File: src/rtl/counter_share_arbiter.sv
// Round-robin arbiter that shares one counter register among NUM_REQ requesters.
// Each grant spends one ARB cycle latching the winner and one EXEC cycle applying its op.
module counter_share_arbiter #(
  parameter int               NUM_REQ   = 4,
  parameter int               WIDTH     = 8,
  parameter logic [WIDTH-1:0] RESET_VAL = '0
) (
  input  logic                       clk,
  input  logic                       rst_n,
  input  logic [NUM_REQ-1:0]         req,
  input  logic [2*NUM_REQ-1:0]       op,
  input  logic [WIDTH*NUM_REQ-1:0]   data,
  output logic [NUM_REQ-1:0]         ack,
  output logic [$clog2(NUM_REQ)-1:0] grant_id,
  output logic                       busy,
  output logic [WIDTH-1:0]           counter_val,
  output logic                       is_zero,
  output logic                       wrap
);

  localparam int IDW = $clog2(NUM_REQ);

  localparam logic [1:0] OP_INC  = 2'b00;
  localparam logic [1:0] OP_DEC  = 2'b01;
  localparam logic [1:0] OP_LOAD = 2'b10;
  localparam logic [1:0] OP_CLR  = 2'b11;

  localparam logic [WIDTH-1:0] CNT_ONE  = WIDTH'(1);
  localparam logic [IDW-1:0]   ID_ONE   = IDW'(1);
  localparam logic [IDW-1:0]   ID_LAST  = IDW'(NUM_REQ - 1);
  localparam logic [IDW:0]     SUM_WRAP = (IDW + 1)'(NUM_REQ);

  typedef enum logic {ARB, EXEC} state_e;

  state_e           state_q, state_d;
  logic [IDW-1:0]   ptr_q, ptr_d;
  logic [IDW-1:0]   grant_q, grant_d;
  logic [1:0]       opHold_q, opHold_d;
  logic [WIDTH-1:0] dataHold_q, dataHold_d;
  logic [WIDTH-1:0] count_q, count_d;
  logic             wrap_q, wrap_d;

  logic             winFound;
  logic [IDW-1:0]   winIdx;
  logic [IDW:0]     candSum;

  // Search ptr, ptr+1, ... modulo NUM_REQ; the first active request wins.
  always_comb begin
    winFound = 1'b0;
    winIdx   = '0;
    candSum  = '0;
    for (int k = 0; k < NUM_REQ; k++) begin
      candSum = {1'b0, ptr_q} + (IDW + 1)'(k);
      if (candSum >= SUM_WRAP) begin
        candSum = candSum - SUM_WRAP;
      end
      if (!winFound && req[candSum[IDW-1:0]]) begin
        winFound = 1'b1;
        winIdx   = candSum[IDW-1:0];
      end
    end
  end

  always_comb begin
    state_d    = state_q;
    ptr_d      = ptr_q;
    grant_d    = grant_q;
    opHold_d   = opHold_q;
    dataHold_d = dataHold_q;
    count_d    = count_q;
    wrap_d     = 1'b0;
    unique case (state_q)
      ARB: begin
        if (winFound) begin
          state_d    = EXEC;
          grant_d    = winIdx;
          opHold_d   = op[{winIdx, 1'b0} +: 2];
          dataHold_d = data[winIdx * WIDTH +: WIDTH];
        end
      end
      EXEC: begin
        state_d = ARB;
        ptr_d   = (grant_q == ID_LAST) ? '0 : grant_q + ID_ONE;
        // Only the arithmetic ops can wrap; LOAD/CLR never raise wrap.
        unique case (opHold_q)
          OP_INC: begin
            count_d = count_q + CNT_ONE;
            wrap_d  = (count_q == '1);
          end
          OP_DEC: begin
            count_d = count_q - CNT_ONE;
            wrap_d  = (count_q == '0);
          end
          OP_LOAD: count_d = dataHold_q;
          OP_CLR:  count_d = RESET_VAL;
          default: count_d = count_q;
        endcase
      end
      default: state_d = ARB;
    endcase
  end

  always_ff @(posedge clk or negedge rst_n) begin
    if (!rst_n) begin
      state_q    <= ARB;
      ptr_q      <= '0;
      grant_q    <= '0;
      opHold_q   <= '0;
      dataHold_q <= '0;
      count_q    <= RESET_VAL;
      wrap_q     <= 1'b0;
    end else begin
      state_q    <= state_d;
      ptr_q      <= ptr_d;
      grant_q    <= grant_d;
      opHold_q   <= opHold_d;
      dataHold_q <= dataHold_d;
      count_q    <= count_d;
      wrap_q     <= wrap_d;
    end
  end

  // ack is decoded from the state register so a reset in EXEC removes it at once.
  always_comb begin
    ack = '0;
    if (state_q == EXEC) begin
      ack[grant_q] = 1'b1;
    end
  end

  assign busy        = (state_q == EXEC);
  assign grant_id    = grant_q;
  assign counter_val = count_q;
  assign is_zero     = (count_q == '0);
  assign wrap        = wrap_q;

endmodule

File: config.mk
export PLATFORM = asap7
export DESIGN_NAME = counter_share_arbiter
export DESIGN_NICKNAME = d
export VERILOG_FILES = /design/src/rtl/counter_share_arbiter.sv
export SDC_FILE = /design/constraint.sdc
export NUM_CORES = 1
export LEC_CHECK = 0
export ABC_AREA = 1
export BUFFER_PORTS_ARGS = -buffer_cell BUFx3_ASAP7_75t_R
export CAP_MARGIN = 20
export CORE_MARGIN = 1.2
export CORE_UTILIZATION = 40
export CORNER = BC
export CTS_BUF_LIST = BUFx4_ASAP7_75t_R
export DETAILED_ROUTE_END_ITERATION = 8
export PLACE_DENSITY = 0.66
export REMOVE_ABC_BUFFERS = 1
export SKIP_CTS_REPAIR_TIMING = 1
export SLEW_MARGIN = 10
export SYNTH_ARGS = -nofsm -noshare
export SYNTH_HDL_FRONTEND = slang
export SYNTH_SLANG_ARGS = --single-unit
File: constraint.sdc
# times in ps, capacitances in fF
create_clock -name clk -period 240 [get_ports clk]
set_input_delay 36 -clock clk [delete_from_list [all_inputs] [get_ports clk]]
set_output_delay 36 -clock clk [all_outputs]
set_load 1 [all_outputs]
==> results of run 1 <==
## cell families (layout without fill, tap and decap cells)
group / after synthesis / count (layout) / synth area share, %
simple gates: 112 / 112 / 29.6
compound gates: 96 / 96 / 30.5
fa+ha+maj: 1 / 1 / 0.554
xor+xnor: 7 / 7 / 3.04
flops: 24 / 24 / 24.7
buf+inv: 72 / 155 / 11.5
other cells: 1 / 24 / 0.119
## synth_stat cells, types with 2 or more instances
cell,n,area [um^2]
NOR2x1,26,2.27
DFFASRHQNx1,24,9.10
OAI21x1,31,3.62
BUFx2,3,0.219
AND3x1,8,0.700
AOI21x1,41,4.78
BUFx12f,2,0.525
BUFx4f,2,0.233
AO21x1,5,0.437
NOR2x2,4,0.583
BUFx3,3,0.262
AND2x2,18,1.57
NAND2x2,5,0.729
OR3x1,2,0.175
XOR2x2,7,1.12
INVx4,2,0.175
NAND2x1,39,3.41
BUFx6f,2,0.292
INVx1,57,2.49
AOI22x1,7,1.02
NAND3x1,3,0.481
OA21x2,10,1.02
## sequential cells by signal, summed over array words and instances, names as in the netlist
name and flops:
busy 1, opHold_q 2, counter_val 8, grant_id 2, wrap 1, ptr_q 2
dataHold_q 8
## cell type report
cell class / instances / area share, %
multi-input cells: 216 / 49.6
flip-flops and latches: 24 / 19.1
repair buffers: 91 / 18.2
inverters: 60 / 5.79
well taps: 70 / 4.29
tie cells: 24 / 2.21
clock buffers: 3 / 0.644
clock inverters: 1 / 0.153
## layer usage
metal	wire, um	part of all wire [%]
M6	0	0
M5	37	4.9
M3	360	48
M2	290	38
M4	68	9.0
M7	0	0
## how the worst max path moves through the flow
stage                               from                   endpoint  slack, ps
floorplan           ptr_q[0]$_DFFE_PN0P_  dataHold_q[7]$_DFFE_PN0P_       -101
global placement    ptr_q[0]$_DFFE_PN0P_  dataHold_q[7]$_DFFE_PN0P_        0.5
detailed placement  ptr_q[0]$_DFFE_PN0P_  dataHold_q[7]$_DFFE_PN0P_         -2
CTS                 ptr_q[0]$_DFFE_PN0P_  dataHold_q[5]$_DFFE_PN0P_         -6
global route        ptr_q[0]$_DFFE_PN0P_  dataHold_q[5]$_DFFE_PN0P_        -11
finish              ptr_q[0]$_DFFE_PN0P_  dataHold_q[6]$_DFFE_PN0P_         -3
## critical path, stage by stage (launching register included)
cell         delay, ps
DFFASRHQNx1         48
BUFx6f              21
XOR2x2              31
INVx4                8
BUFx6f              13
NAND2x2             11
NAND2x2             12
NAND3x2             17
NAND2x2             12
BUFx6f              20
AOI21x1             12
AOI21x1              9
AOI21x1              9
## per-stage QoR
stage / instances / setup slack (ps)
global placement: 474 / 0.542
detailed placement: 474 / -1.54
global route: 489 / -11.2
finish: 489 / -3.31
CTS: 478 / -5.77
floorplan: 324 / -101
==> impl_metrics.csv, run 1 <==
group,metric,value,unit
outcome,status,"complete, but fails checks",
outcome,violations,"setup timing",
clocking,cts_tree,"done",
setup_path,start_kind,"flip-flop",
floorplan,die_y,12.0,um
cells_and_area,fin_area,47.6,um^2
global_route,busiest_layer,"M2",
clocking,cts.path.max_buffers,2,
routing,wire_per_inst,1.55,um
placed_design,port_buffers,62,
yosys,async_reset_ff_share,100,%
cells_and_area,layout_commonest_cell,"BUFx3",
floorplan,die_width,12.0,um
global_route,overflow,0,
clocking,numCtsBuffers,3,
clocking,cts.clk_slew.worst_paths,22,ps
routing,vias,2846,
global_route,grt_pass1_vias,2843,
yosys,synth_area,36.9,um^2
clocking,cts_sinks,24,
global_route,m4_usage,2.00,%
routing,first_pass_iters,3,
clocking,cts-root-buf,"BUFx4",
yosys,synth.avg_cell_area,0.118,um^2
cells_and_area,fin_nets,467,
global_route,grt_max_degree,25,
cells_and_area,multiInputGateArea,23.6,um^2
sta,finalMaxSlewViolations,0,
setup_path,r2r-start,"ptr_q[0]$_DFFE_PN0P_",
yosys,seq_area_frac_synth,24.7,%
yosys,syn_inst,313,
sta,setup_ws,-3.31,ps
routing,wl,756,um
sta,finalHoldViolCount,0,
cells_and_area,drive_above_1_share,35.3,%
yosys,synth_ff_type,"DFFASRHQNx1",
setup_path,crit_type,"flip-flop to flip-flop",
cells_and_area,seqCellArea,9.10,um^2
job,cap_violations,0,
routing,dr.first_iter.drc_count,36,
global_route,grtUsageTotal,6.39,%
global_route,grt_use_m2,14.2,%
sta,whs,8.11,ps
cells_and_area,post-route-util,52.7,%
cells_and_area,areaGrowthSynthToFinish,29.0,%
yosys,synth-seq-cells,24,
yosys,synth_cell_types,34,
floorplan,initial_core_util,40.8,%
routing,postRouteAntennaNets,0,
cells_and_area,fill_cells,510,
floorplan,row_count,35,
sta,setup_tns,-15.0,ps
clocking,cts_htree_levels,1,
setup_path,crit_required,267,ps
sta,fin_skew,3.44,ps
setup_path,arrival,271,ps
floorplan,coreArea,90.3,um^2
routing,routed_via_density,5.82,
sta,relSlewSlack,79.4,%
setup_path,reg2reg_depth,12,
placed_design,gp_congestion,0.566,
sta,setup_viol_count_final,8,
sta,tightest_slew,66.0,ps
floorplan,num_io_pins,63,
cells_and_area,n_antenna_cell,0,
global_route,grt_pass1_wl,1260,um
setup_path,r2r_end,"dataHold_q[6]$_DFFE_PN0P_",
sta,max_freq,4.11,GHz
sta,fin_crit_sh,101,%
sta,rsz0062_at_grt,"true",
sta,finalCriticalPeriod,243,ps
global_route,use_m3,12.6,%
cells_and_area,layout_common_cells,"BUFx3, INVx1, AOI21x1, NAND2x1, OAI21x1",
floorplan,dieArea,144,um^2
yosys,yosysWarnings,1,
worst_hold_path,worstHoldPathType,"input pin to asynchronous set/reset pin",
placed_design,place_area,45.7,um^2
setup_path,worst_setup_path_end_kind,"flip-flop",
setup_path,regToRegSetupSlack,-3,ps
clocking,clock_latency,42,ps
routing,drc,0,
setup_path,worst-path-max-fanout,9,
placed_design,place_hpwl,629,um
Power of run 1 is not shown: default switching activity piles up to over one toggle a cycle in this logic, so the estimate is an artifact.
==> run 2: changes to the inputs <==
--- a/config.mk
+++ b/config.mk
@@ -13,7 +13,7 @@
 export CORNER = BC
 export CTS_BUF_LIST = BUFx4_ASAP7_75t_R
 export DETAILED_ROUTE_END_ITERATION = 8
-export PLACE_DENSITY = 0.66
+export PLACE_DENSITY = 0.6
 export REMOVE_ABC_BUFFERS = 1
 export SKIP_CTS_REPAIR_TIMING = 1
 export SLEW_MARGIN = 10
==> run 2 against run 1 <==
Net effect:
- the flow still finishes with violations (setup timing)
- first-iteration DRC count rose by 130%
- non-clock buffer count rose by 1
- clock skew fell by 1.3 ps
- critical endpoint is now dataHold_q[1]$_DFFE_PN0P_
- largest cell class unchanged
==> impl_metrics.csv, run 2 (synthesized netlist as in run 1, its figures left out) <==
group,metric,value,unit
global_route,busiest_layer,"M2",
setup_path,worst-path-buf-inv,4,
routing,drc,0,
setup_path,cpLargestDelayFamily,"buffers and inverters",
outcome,violations,"setup timing",
routing,routed_via_density,5.86,
floorplan,initial_core_util,40.8,%
routing,postRouteAntennaNets,0,
routing,route.m3.wl,376,um
sta,fin_skew,2.15,ps
clocking,cts_htree_levels,1,
sta,whs,9.25,ps
setup_path,crit_type,"flip-flop to flip-flop",
routing,vias,2869,
setup_path,crit_required,269,ps
routing,first_pass_iters,2,
clocking,cts_sinks,24,
routing,wl_m2,307,um
clocking,clock_latency,40,ps
worst_hold_path,worstHoldPathType,"input pin to asynchronous set/reset pin",
routing,wire_per_inst,1.59,um
clocking,cts-root-buf,"BUFx4",
placed_design,port_buffers,62,
floorplan,dieArea,144,um^2
sta,finalMaxSlewViolations,0,
cells_and_area,n_antenna_cell,0,
floorplan,num_io_pins,63,
floorplan,row_count,35,
cells_and_area,multiInputGateArea,24.0,um^2
global_route,grt_max_degree,25,
floorplan,die_width,12.0,um
placed_design,pre_cts_ws,0.778,ps
global_route,grt_pass1_wl,1260,um
setup_path,worst-path-max-fanout,8,
routing,dr.first_iter.drc_count,83,
sta,setup_viol_count_final,6,
routing,wl_m4,55,um
cells_and_area,drive_above_1_share,35.7,%
global_route,overflow,0,
cells_and_area,fill_cells,514,
cells_and_area,layout_commonest_cell,"BUFx3",
sta,rsz0062_at_grt,"true",
clocking,cts.clk_slew.worst_paths,19,ps
clocking,numCtsBuffers,3,
clocking,cts_tree,"done",
global_route,m4_usage,1.97,%
cells_and_area,areaGrowthSynthToFinish,30.0,%
setup_path,start_kind,"flip-flop",
setup_path,worst_setup_path_end_kind,"flip-flop",
setup_path,slowest_delay,44,ps
sta,fin_crit_sh,101,%
setup_path,cp_slowest_cell,"DFFASRHQNx1",
sta,setup_tns,-12.1,ps
placed_design,place_hpwl,623,um
sta,relSlewSlack,78.5,%
cells_and_area,layout_common_cells,"BUFx3, INVx1, AOI21x1, NAND2x1, OAI21x1",
clocking,cts.path.max_buffers,2,
global_route,grt_pass1_vias,2778,
floorplan,die_y,12.0,um
placed_design,gp_congestion,0.572,
global_route,grtUsageTotal,6.44,%
sta,tightest_slew,68.9,ps
job,cap_violations,0,
setup_path,arrival,272,ps
floorplan,coreArea,90.3,um^2
global_route,grt_use_m2,14.4,%
sta,finalHoldViolCount,0,
outcome,status,"complete, but fails checks",
sta,setup_ws,-2.87,ps
sta,finalCriticalPeriod,243,ps
cells_and_area,seqCellArea,9.10,um^2
sta,max_freq,4.12,GHz
cells_and_area,post-route-util,53.1,%
cells_and_area,fin_nets,469,
routing,wl,779,um
global_route,use_m3,12.7,%
setup_path,worstPathCellList,"BUFx6f > XOR2x2 > INVx4 > NOR2x2 > NOR2x2 > NAND2x2 > INVx2 > OAI21x1 > BUFx3 > AND2x2 > OAI21x1 > AOI21x1",
-- run 2: area by class of cell --
type                    instances  share of cell area, %
multi-input cells             217                   50.1
clock buffers                   3                  0.639
repair buffers                 92                   18.0
tie cells                      24                   2.19
flip-flops and latches         24                   19.0
well taps                      70                   4.26
inverters                      60                   5.81
-- run 2: worst register-to-register path: stages, from the launching register on --
cell         delay [ps]
DFFASRHQNx1          44
BUFx6f               19
XOR2x2               34
INVx4                 9
NOR2x2               11
NOR2x2               15
NAND2x2              14
INVx2                 6
OAI21x1              23
BUFx3                25
AND2x2               17
OAI21x1               8
AOI21x1               8
-- run 2: worst paths after layout --
kind | end | depth (start not counted) | slack (ps) | startpoint
worst min-delay path | counter_val[3]$_DFFE_PN0P_ | 2 | 9 | rst_n
worst min register to register | counter_val[7]$_DFFE_PN0P_ | 1 | 45 | counter_val[7]$_DFFE_PN0P_
max in group asynchronous | ptr_q[0]$_DFFE_PN0P_ | 2 | 214 | rst_n
worst max-delay path | dataHold_q[1]$_DFFE_PN0P_ | 12 | -3 | ptr_q[0]$_DFFE_PN0P_
min in group clk | dataHold_q[1]$_DFFE_PN0P_ | 5 | 17 | data[9]
worst max register to register | dataHold_q[1]$_DFFE_PN0P_ | 12 | -3 | ptr_q[0]$_DFFE_PN0P_
-- run 2: routing by layer --
metal / up-vias / share of wire, %
M3: 125 / 48
M5: 0 / 5.1
M2: 1524 / 39
M1: 1185 / -
M6: 0 / 0
M4: 35 / 7.1
M7: - / 0
-- run 2: metrics by stage --
stage                     cell area, um^2  cells
after floorplan                      36.3    324
after CTS                            45.9    476
final                                47.9    490
after global placement               45.6    473
after global routing                 47.9    490
after detailed placement             45.6    473
Power of run 2 is left out for the same reason.
==> run 3: changes to the inputs <==
--- a/config.mk
+++ b/config.mk
@@ -9,11 +9,11 @@
 export BUFFER_PORTS_ARGS = -buffer_cell BUFx3_ASAP7_75t_R
 export CAP_MARGIN = 20
 export CORE_MARGIN = 1.2
-export CORE_UTILIZATION = 40
+export CORE_UTILIZATION = 45
 export CORNER = BC
 export CTS_BUF_LIST = BUFx4_ASAP7_75t_R
 export DETAILED_ROUTE_END_ITERATION = 8
-export PLACE_DENSITY = 0.6
+export PLACE_DENSITY = 0.66
 export REMOVE_ABC_BUFFERS = 1
 export SKIP_CTS_REPAIR_TIMING = 1
 export SLEW_MARGIN = 10
==> run 3 against run 2 <==
Net effect:
- the run still ends with setup timing unresolved
- clock skew about the same
- critical path depth unchanged
- design area rose by 0.21%
- global-route usage increased by 0.42 points
- via count shrank 1.1%
- first-iteration DRC count fell by 49%
- sequential share of layout area hardly changed
- critical endpoint is now dataHold_q[6]$_DFFE_PN0P_
==> impl_metrics.csv, run 3 (synthesized netlist as in run 1, its figures left out) <==
group,metric,value,unit
outcome,status,"complete, but fails checks",
outcome,violations,"setup timing",
setup_path,worst-path-buf-inv,4,
setup_path,worstPathCellList,"BUFx6f > XOR2x2 > INVx4 > NOR2x2 > NOR2x2 > NAND2x2 > INVx2 > OAI21x1 > BUFx3 > AND2x4 > OAI21x1 > AOI21x1",
floorplan,initial_core_util,47.6,%
sta,rsz0062_at_grt,"true",
routing,first_pass_iters,3,
cells_and_area,areaGrowthSynthToFinish,30.2,%
sta,fin_skew,2.18,ps
sta,finalCriticalPeriod,243,ps
setup_path,regToRegSetupSlack,-3,ps
setup_path,worst_setup_path_end_kind,"flip-flop",
cells_and_area,n_antenna_cell,0,
clocking,cts.clk_slew.worst_paths,20,ps
floorplan,num_io_pins,63,
placed_design,place_hpwl,610,um
setup_path,slowest_delay,44,ps
floorplan,die_width,11.5,um
cells_and_area,drive_above_1_share,36.6,%
routing,drc,0,
setup_path,start_kind,"flip-flop",
job,cap_violations,0,
routing,dr.first_iter.drc_count,42,
sta,max_freq,4.12,GHz
cells_and_area,fill_cells,478,
global_route,grtUsageTotal,6.87,%
cells_and_area,fin_nets,474,
routing,postRouteAntennaNets,0,
routing,wl,755,um
setup_path,reg2reg_depth,12,
sta,fin_crit_sh,101,%
cells_and_area,layout_common_cells,"BUFx3, INVx1, AOI21x1, NAND2x1, OAI21x1",
clocking,cts_tree,"done",
clocking,cts.path.max_buffers,2,
setup_path,arrival,271,ps
worst_hold_path,worstHoldPathType,"input pin to asynchronous set/reset pin",
sta,relSlewSlack,78.4,%
setup_path,worst-path-max-fanout,7,
placed_design,port_buffers,62,
setup_path,cpLargestDelayFamily,"buffers and inverters",
setup_path,r2r-start,"ptr_q[0]$_DFFE_PN0P_",
global_route,grt_max_degree,25,
floorplan,dieArea,131,um^2
sta,setup_viol_count_final,6,
cells_and_area,post-route-util,62.0,%
setup_path,cp_slowest_cell,"DFFASRHQNx1",
clocking,clock_latency,41,ps
setup_path,crit_required,268,ps
sta,tightest_slew,69.3,ps
clocking,cts_sinks,24,
setup_path,crit_type,"flip-flop to flip-flop",
global_route,grt_pass1_wl,1250,um
routing,wire_per_inst,1.54,um
global_route,overflow,0,
floorplan,die_y,11.5,um
clocking,numCtsBuffers,3,
placed_design,gp_congestion,0.575,
cells_and_area,layout_commonest_cell,"BUFx3",
routing,routed_via_density,5.79,
sta,setup_ws,-2.79,ps
global_route,grt_pass1_vias,2668,
sta,finalMaxSlewViolations,0,
clocking,cts-root-buf,"BUFx4",
setup_path,r2r_end,"dataHold_q[6]$_DFFE_PN0P_",
routing,vias,2838,
sta,finalHoldViolCount,0,
clocking,cts_htree_levels,1,
floorplan,row_count,32,
floorplan,coreArea,77.4,um^2
-- run 3: cell count changes in the layout (fill, tap and decap cells not counted), sizes merged --
| cell | delta |
|---|---|
| NOR2 | -1 |
| INV | +1 |
| BUF | +6 |
-- run 3: cell type report --
class / instances / area [um^2] / share of cell area [%]
Multi-Input combinational cell: 216 / 23.8 / 49.6
Sequential cell: 24 / 9.10 / 18.9
Timing Repair Buffer: 98 / 9.05 / 18.9
Inverter: 60 / 2.77 / 5.77
Tap cell: 64 / 1.87 / 3.89
Tie cell: 24 / 1.05 / 2.19
Clock buffer: 3 / 0.306 / 0.638
Clock inverter: 1 / 0.0583 / 0.121
-- run 3: metrics by stage --
stage	worst slack, ps	setup TNS, ps	instance area, um^2	hold slack [ps]	instances
finish	-2.79	-5.72	48.0	8.95	490
global placement	6.60	0	45.7	42.5	469
floorplan	-101	-1085	36.3	19.1	324
detailed placement	4.09	0	45.7	41.9	469
global route	-10.6	-84.6	48.0	10.0	490
CTS	0.935	0	46.0	-2.01	473
-- run 3: how the worst max path moves through the flow --
| stage | cells past startpoint | end | from | slack (ps) |
|---|---|---|---|---|
| after detailed placement | 12 | dataHold_q[4]$_DFFE_PN0P_ | ptr_q[0]$_DFFE_PN0P_ | 4 |
| final | 12 | dataHold_q[6]$_DFFE_PN0P_ | ptr_q[0]$_DFFE_PN0P_ | -3 |
| after global placement | 12 | opHold_q[1]$_DFFE_PN0P_ | ptr_q[0]$_DFFE_PN0P_ | 7 |
| after floorplan | 10 | dataHold_q[7]$_DFFE_PN0P_ | ptr_q[0]$_DFFE_PN0P_ | -101 |
| after global routing | 12 | dataHold_q[6]$_DFFE_PN0P_ | ptr_q[0]$_DFFE_PN0P_ | -11 |
| after CTS | 12 | dataHold_q[4]$_DFFE_PN0P_ | ptr_q[0]$_DFFE_PN0P_ | 0.9 |
-- run 3: metal layers --
metal	wire [um]	vias to the layer above	track usage [%]	share of wire, %
M7	0	-	0	0
M6	0	0	0	0
M5	32	0	2.13	4.2
M1	-	1195	-	-
M3	340	144	12.4	45
M4	70	26	2.09	9.3
M2	312	1473	16.9	41
Power of run 3 is left out for the same reason.
